===== src/rtl/act_pwq_if.sv =====
// act_pwq_if: sample stream into and out of act_pwq_pipe (valid/ready on both sides).
interface act_pwq_if #(parameter int DATA_W = 20);
  logic                     in_valid, in_ready, in_last;
  logic [1:0]               in_mode;
  logic signed [DATA_W-1:0] in_data;
  logic                     out_valid, out_ready, out_last;
  logic signed [DATA_W-1:0] out_data;
  modport master (output in_valid, in_data, in_mode, in_last, out_ready,
                  input in_ready, out_valid, out_data, out_last);
  modport slave (input in_valid, in_data, in_mode, in_last, out_ready,
                 output in_ready, out_valid, out_data, out_last);
endinterface


===== src/rtl/act_pwq_pipe.sv =====
// act_pwq_pipe: 4-stage piecewise-quadratic activation (tanh/sigmoid/ReLU/bypass) with valid/ready.
// ACT_ROUND_EN: round-to-nearest on the Q16 -> Q(FRAC_W) shift instead of truncation.
module act_pwq_pipe #(
  parameter int DATA_W = 20,
  parameter int FRAC_W = 6
) (
  input  logic        clk,
  input  logic        rst_n,
  act_pwq_if.slave    bus,
  output logic        batch_done_o,
  output logic [15:0] out_count_o
);
  localparam int PW = 2*DATA_W + 18;
  localparam logic signed [DATA_W-1:0] MAXP = {1'b0, {(DATA_W-1){1'b1}}};
  localparam logic signed [DATA_W-1:0] MINN = {1'b1, {(DATA_W-1){1'b0}}};
  localparam logic signed [DATA_W-1:0] ONE  = DATA_W'(1) << FRAC_W;
  localparam logic signed [DATA_W-1:0] FOUR = DATA_W'(4) << FRAC_W;
`ifdef ACT_ROUND_EN
  localparam logic signed [PW-1:0] RND = PW'(1) << (15 - FRAC_W);
`else
  localparam logic signed [PW-1:0] RND = '0;
`endif
  typedef struct packed {
    logic              v;
    logic              last;
    logic [1:0]        mode;
    logic [DATA_W-1:0] x;
  } tag_t;
  tag_t t0_d, t0_q, t1_q, t2_q;
  logic adv, hs, v3_q, last3_q, done_q;
  logic sgn0_q, sat0_q, sgn1_q, sat1_q, sgn2_q;
  logic [1:0] seg0_q, seg1_q;
  logic [15:0] cnt_q;
  logic signed [DATA_W-1:0] xs, a_d, a0_q, y_d, y2_q, yt, sg, r_d, r3_q;
  logic signed [17:0] ca, cb, cc;
  logic signed [PW-1:0] tb_d, ta_d, tb1_q, ta1_q, y16, ys;
  assign adv          = !v3_q || bus.out_ready;
  assign bus.in_ready = adv;
  assign t0_d = '{v: bus.in_valid, last: bus.in_valid && bus.in_last, mode: bus.in_mode, x: bus.in_data};
  // S0: fold sigmoid onto tanh(x/2), take magnitude with saturation of the most negative value
  assign xs  = bus.in_mode == 2'b01 ? bus.in_data >>> 1 : bus.in_data;
  assign a_d = xs == MINN ? MAXP : xs[DATA_W-1] ? -xs : xs;
  assign ca = seg0_q == 2'd0 ? 18'sd21463 : seg0_q == 2'd1 ? 18'sd11076 : seg0_q == 2'd2 ? 18'sd1848 : 18'sd256;
  assign cb = seg0_q == 2'd0 ? 18'sd71939 : seg0_q == 2'd1 ? 18'sd46013 : seg0_q == 2'd2 ? 18'sd11161 : 18'sd2051;
  assign cc = seg1_q == 2'd0 ? -18'sd249  : seg1_q == 2'd1 ? 18'sd15231 : seg1_q == 2'd2 ? 18'sd48300 : 18'sd61361;
  assign tb_d = (PW'(cb) * PW'(a0_q)) >>> FRAC_W;
  assign ta_d = (PW'(ca) * PW'(a0_q) * PW'(a0_q)) >>> (2*FRAC_W);
  assign y16  = tb1_q - ta1_q + PW'(cc) + RND;
  assign ys   = y16 >>> (16 - FRAC_W);
  assign y_d  = sat1_q ? ONE : ys[PW-1] ? '0 : ys > PW'(ONE) ? ONE : ys[DATA_W-1:0];
  assign yt   = sgn2_q ? -y2_q : y2_q;
  assign sg   = (yt + ONE) >>> 1;
  assign r_d  = t2_q.mode == 2'b00 ? yt : t2_q.mode == 2'b01 ? sg :
                t2_q.mode == 2'b10 && t2_q.x[DATA_W-1] ? '0 : t2_q.x;
  always_ff @(posedge clk or negedge rst_n)
    if (!rst_n) begin
      t0_q <= '0; t1_q <= '0; t2_q <= '0; v3_q <= 1'b0; last3_q <= 1'b0;
      sgn0_q <= 1'b0; sat0_q <= 1'b0; seg0_q <= '0; a0_q <= '0;
      sgn1_q <= 1'b0; sat1_q <= 1'b0; seg1_q <= '0; tb1_q <= '0; ta1_q <= '0;
      sgn2_q <= 1'b0; y2_q <= '0; r3_q <= '0;
    end else if (adv) begin
      t0_q <= t0_d; sgn0_q <= xs[DATA_W-1]; sat0_q <= a_d >= FOUR;
      seg0_q <= a_d[FRAC_W+1:FRAC_W]; a0_q <= a_d;
      t1_q <= t0_q; sgn1_q <= sgn0_q; sat1_q <= sat0_q; seg1_q <= seg0_q;
      tb1_q <= tb_d; ta1_q <= ta_d;
      t2_q <= t1_q; sgn2_q <= sgn1_q; y2_q <= y_d;
      v3_q <= t2_q.v; last3_q <= t2_q.last; r3_q <= r_d;
    end
  assign hs = v3_q && bus.out_ready;
  always_ff @(posedge clk or negedge rst_n)
    if (!rst_n) begin
      cnt_q  <= '0;
      done_q <= 1'b0;
    end else begin
      done_q <= hs && last3_q;
      if (hs) cnt_q <= last3_q ? '0 : cnt_q + 16'd1;
    end
  assign bus.out_valid = v3_q;
  assign bus.out_last  = last3_q;
  assign bus.out_data  = r3_q;
  assign batch_done_o  = done_q;
  assign out_count_o   = cnt_q;
endmodule


===== src/flat_wrapper.sv =====
// flat-port wrapper written by rule: the top's interface ports become plain ports
module act_pwq_pipe_flat 
#(
  parameter int DATA_W = 20,
  parameter int FRAC_W = 6
)
  (clk, rst_n, batch_done_o, out_count_o, bus_in_valid, bus_in_data, bus_in_mode, bus_in_last, bus_out_ready, bus_in_ready, bus_out_valid, bus_out_data, bus_out_last);
  act_pwq_if #(.DATA_W(DATA_W)) bus_i ();
  input  logic clk;
  input  logic rst_n;
  output logic batch_done_o;
  output logic [15:0] out_count_o;
  input wire logic [$bits(bus_i.in_valid)-1:0] bus_in_valid;
  input wire logic [$bits(bus_i.in_data)-1:0] bus_in_data;
  input wire logic [$bits(bus_i.in_mode)-1:0] bus_in_mode;
  input wire logic [$bits(bus_i.in_last)-1:0] bus_in_last;
  input wire logic [$bits(bus_i.out_ready)-1:0] bus_out_ready;
  output wire logic [$bits(bus_i.in_ready)-1:0] bus_in_ready;
  output wire logic [$bits(bus_i.out_valid)-1:0] bus_out_valid;
  output wire logic [$bits(bus_i.out_data)-1:0] bus_out_data;
  output wire logic [$bits(bus_i.out_last)-1:0] bus_out_last;
  assign bus_i.in_valid = bus_in_valid;
  assign bus_i.in_data = bus_in_data;
  assign bus_i.in_mode = bus_in_mode;
  assign bus_i.in_last = bus_in_last;
  assign bus_i.out_ready = bus_out_ready;
  assign bus_in_ready = bus_i.in_ready;
  assign bus_out_valid = bus_i.out_valid;
  assign bus_out_data = bus_i.out_data;
  assign bus_out_last = bus_i.out_last;
  act_pwq_pipe #(.DATA_W(DATA_W), .FRAC_W(FRAC_W)) u_core (.clk(clk), .rst_n(rst_n), .bus(bus_i), .batch_done_o(batch_done_o), .out_count_o(out_count_o));
endmodule

===== config.mk =====
export PLATFORM = ihp-sg13g2
export DESIGN_NAME = act_pwq_pipe_flat
export DESIGN_NICKNAME = d
export VERILOG_FILES = /design/src/rtl/act_pwq_if.sv /design/src/rtl/act_pwq_pipe.sv /design/src/flat_wrapper.sv
export SDC_FILE = /design/constraint.sdc
export NUM_CORES = 2
export LEC_CHECK = 0
export BUFFER_PORTS_ARGS = -buffer_cell sg13g2_buf_2
export CORE_MARGIN = 25
export CORE_UTILIZATION = 65
export CTS_CLUSTER_SIZE = 6
export DETAILED_ROUTE_END_ITERATION = 8
export GPL_TIMING_DRIVEN = 0
export PLACE_DENSITY = 0.83
export SETUP_SLACK_MARGIN = 0.2
export SLEW_MARGIN = 20
export SYNTH_ARGS = -nofsm -noshare
export SYNTH_HDL_FRONTEND = slang
export SYNTH_SLANG_ARGS = --single-unit

===== constraint.sdc =====
create_clock -name clk -period 8.4 [get_ports clk]
set_input_delay 0.84 -clock clk [delete_from_list [all_inputs] [get_ports clk]]
set_output_delay 0.84 -clock clk [all_outputs]
set_load 0.1 [all_outputs]

==> out/metrics.yaml <==
worstSetupPathType: "reg -> reg"
area_growth_pct: 12.09
clkLatencyLatePin_ns: 0.29
grt_setup_unrepaired: "yes"
cp.required_ns: 8.56
pin_count: 67
synth_area_um2: 117200
dp_cells: 11540
clk_pin_slew_ns: 0.03
synthCells: 10960
wirelength_um: 410300
fin_crit_sh_pct: 115.5
crit_slowest_cell: "dfrbpq_2"
rows: 111
antenna_found_initial: 2
cts_buffers: 45
worstHoldStart: "u_core.sat0_q$_DFFE_PN0P_"
grt_busiest_layer: "Metal2"
synth_area_leader_cell: "xnor2_1"
htreeDepth: 3
io_buffers: 48
via_count: 86700
setup_violations: 21
ys.flop_type: "dfrbpq_1"
final_nets: 12200
fmax_ghz: 0.1031
drive_above_1_share_pct: 9.464
cts_max_path_buffers: 3
use_metal4_pct: 11.18
crit_path_frequent_cell: "buf_2"
drv_fanout: 0
maxSlewHeadroom_pct: 62.33
end_kind: "flip-flop"
dpl_worst_slack_ns: -4.501
fp.dieW_um: 474.6
wl_per_cell_um: 33.71
gr-usage-metal3_pct: 31.47
hp-class: "reg -> reg"
initial_core_util_pct: 65.90
core_area_um2: 177800
synth.distinct_cells: 42
drt_first_iter_violations: 11520
synth_area_leaders: "xnor2_1 16%, o21ai_1 9.2%, dfrbpq_1 9.0%"
finClkSkew_ns: 0.02495
status: "finished with violations"
ys_warn_count: 1
yosysMostFrequentCell: "nand2_1"
synth_top_area_share_pct: 15.61
worst_pin_slew_ns: 0.9445
antenna_left: 0
stdcell_count: 12170
worst_slack_ns: -1.304
violations: "design-rule violations, negative setup slack"
cp.arrival_ns: 9.87
maxCapViolations: 0
finalHoldViolCount: 0
post-route-min-period_ns: 9.704
startpoint: "u_core.a0_q[7]$_DFFE_PN0P_"
synth_nets: 10980
cts_tree: "done"
dieArea_um2: 225300
taps: 0
synth-seq-area-share_pct: 9.030
die_y_um: 474.6
syn_avg_cell_area_um2: 10.70
gp_congestion: 0.7289
grt_pass1_vias: 75710
path_max_fanout: 8
synth-seq-cells: 216
cts_root_buf: "buf_16"
drv_slew: 0
grt_overflow: 0
drc: 28
globalRouteTotalUtil_pct: 22.35
max_stage_delay_ns: 0.24
start_kind: "flip-flop"
synth_commonest_cells: "1448 x nand2_1, 1260 x xnor2_1, 1184 x o21ai_1"
diodes: 0
grt_pass1_wl_um: 577500
hold_buffers: 0
cts.sinks: 216
regToRegStartpoint: "u_core.a0_q[7]$_DFFE_PN0P_"
grt_start_max_net_pins: 9
drt-vias-per-instance: 7.122
dr.pass1.iters: 9
dp_hpwl_um: 332500
grt_use_metal2_pct: 47.58
per-layer routing:
metal / part of all wire, % / wire, um
Metal2: 36 / 148100
Metal3: 37 / 152500
Metal4: 23 / 92980
Metal5: 4.1 / 16840
metrics by stage:
step	instance area, um^2	utilization (%)	setup TNS [ns]	hold WS [ns]
after floorplan	117200	-	0	0.2623
after global placement	117600	66.15	-12.67	0.2727
after detailed placement	121500	68.33	-188.39	0.2789
after CTS	129600	72.86	-7.639	0.2741
after global routing	131400	73.87	-29.20	0.3012
final	131400	73.87	-18.27	0.2842
worst max-delay path, delay by kind of cell (launching register included):
family	cells	cell delay, ns
AO/OA/AOI/OAI	8	1.05
XOR/XNOR	11	1.38
buffers and inverters	60	5.14
flip-flops	1	0.24
AND/OR/NAND/NOR	14	1.60
sequential cells by signal, summed over array words and instances (netlist names), 2 cells and up:
register             count
u_core.a0_q             19
u_core.bus.out_data     20
u_core.out_count_o      16
u_core.seg1_q            2
u_core.t0_q             23
u_core.t1_q             23
u_core.t2_q             23
u_core.ta1_q            45
u_core.tb1_q            30
u_core.y2_q              7
area by class of cell:
| class | instances | area [um^2] |
|---|---|---|
| Fill cell | 8801 | 46470 |
| Buffer | 1452 | 14370 |
| Multi-Input combinational cell | 8896 | 91220 |
| Clock buffer | 49 | 2223 |
| Sequential cell | 216 | 10590 |
| Inverter | 393 | 2175 |
| Timing Repair Buffer | 1166 | 10780 |
what timing repair did:
item	4_1_cts	5_1_grt
endpoints found under the setup margin	68	47
setup buffers	454	129
resized for setup	478	158
pin swaps	291	195
final timing paths:
kind | to | slack (ns) | cells past startpoint
max | u_core.ta1_q[12]$_DFFE_PN0P_ | -1.30 | 93
min | u_core.sat1_q$_DFFE_PN0P_ | 0.28 | 2
max reg2reg | u_core.ta1_q[12]$_DFFE_PN0P_ | -1.30 | 93
min reg2reg | u_core.sat1_q$_DFFE_PN0P_ | 0.28 | 2
max in group asynchronous | u_core.bus.out_data[16]$_DFFE_PN0P_ | 6.49 | 5
min in group asynchronous | u_core.ta1_q[23]$_DFFE_PN0P_ | 1.02 | 2
kinds of logic after synthesis:
| logic type | after synthesis | share of synthesized area (%) |
|---|---|---|
| compound gates | 2753 | 23.27 |
| simple gates | 4263 | 30.20 |
| buf+inv | 1845 | 13.73 |
| xor+xnor | 1731 | 21.44 |
| mux | 149 | 2.327 |
| flops | 216 | 9.030 |
layout by cell type (no fill, tap or decap), types with 209 or more instances in the layout:
master / instances
nor2_1: 957
dfrbpq_1: 209
buf_1: 1731
xor2_1: 471
and2_1: 277
nand2_1: 1419
a21oi_1: 828
nand3_1: 312
nor2b_1: 227
buf_2: 545
xnor2_1: 1260
nand2b_1: 310
o21ai_1: 1184
a21o_1: 221
a22oi_1: 307
inv_1: 383
Power is not shown: default switching activity piles up to over one toggle a cycle in this logic, so the estimate is an artifact.
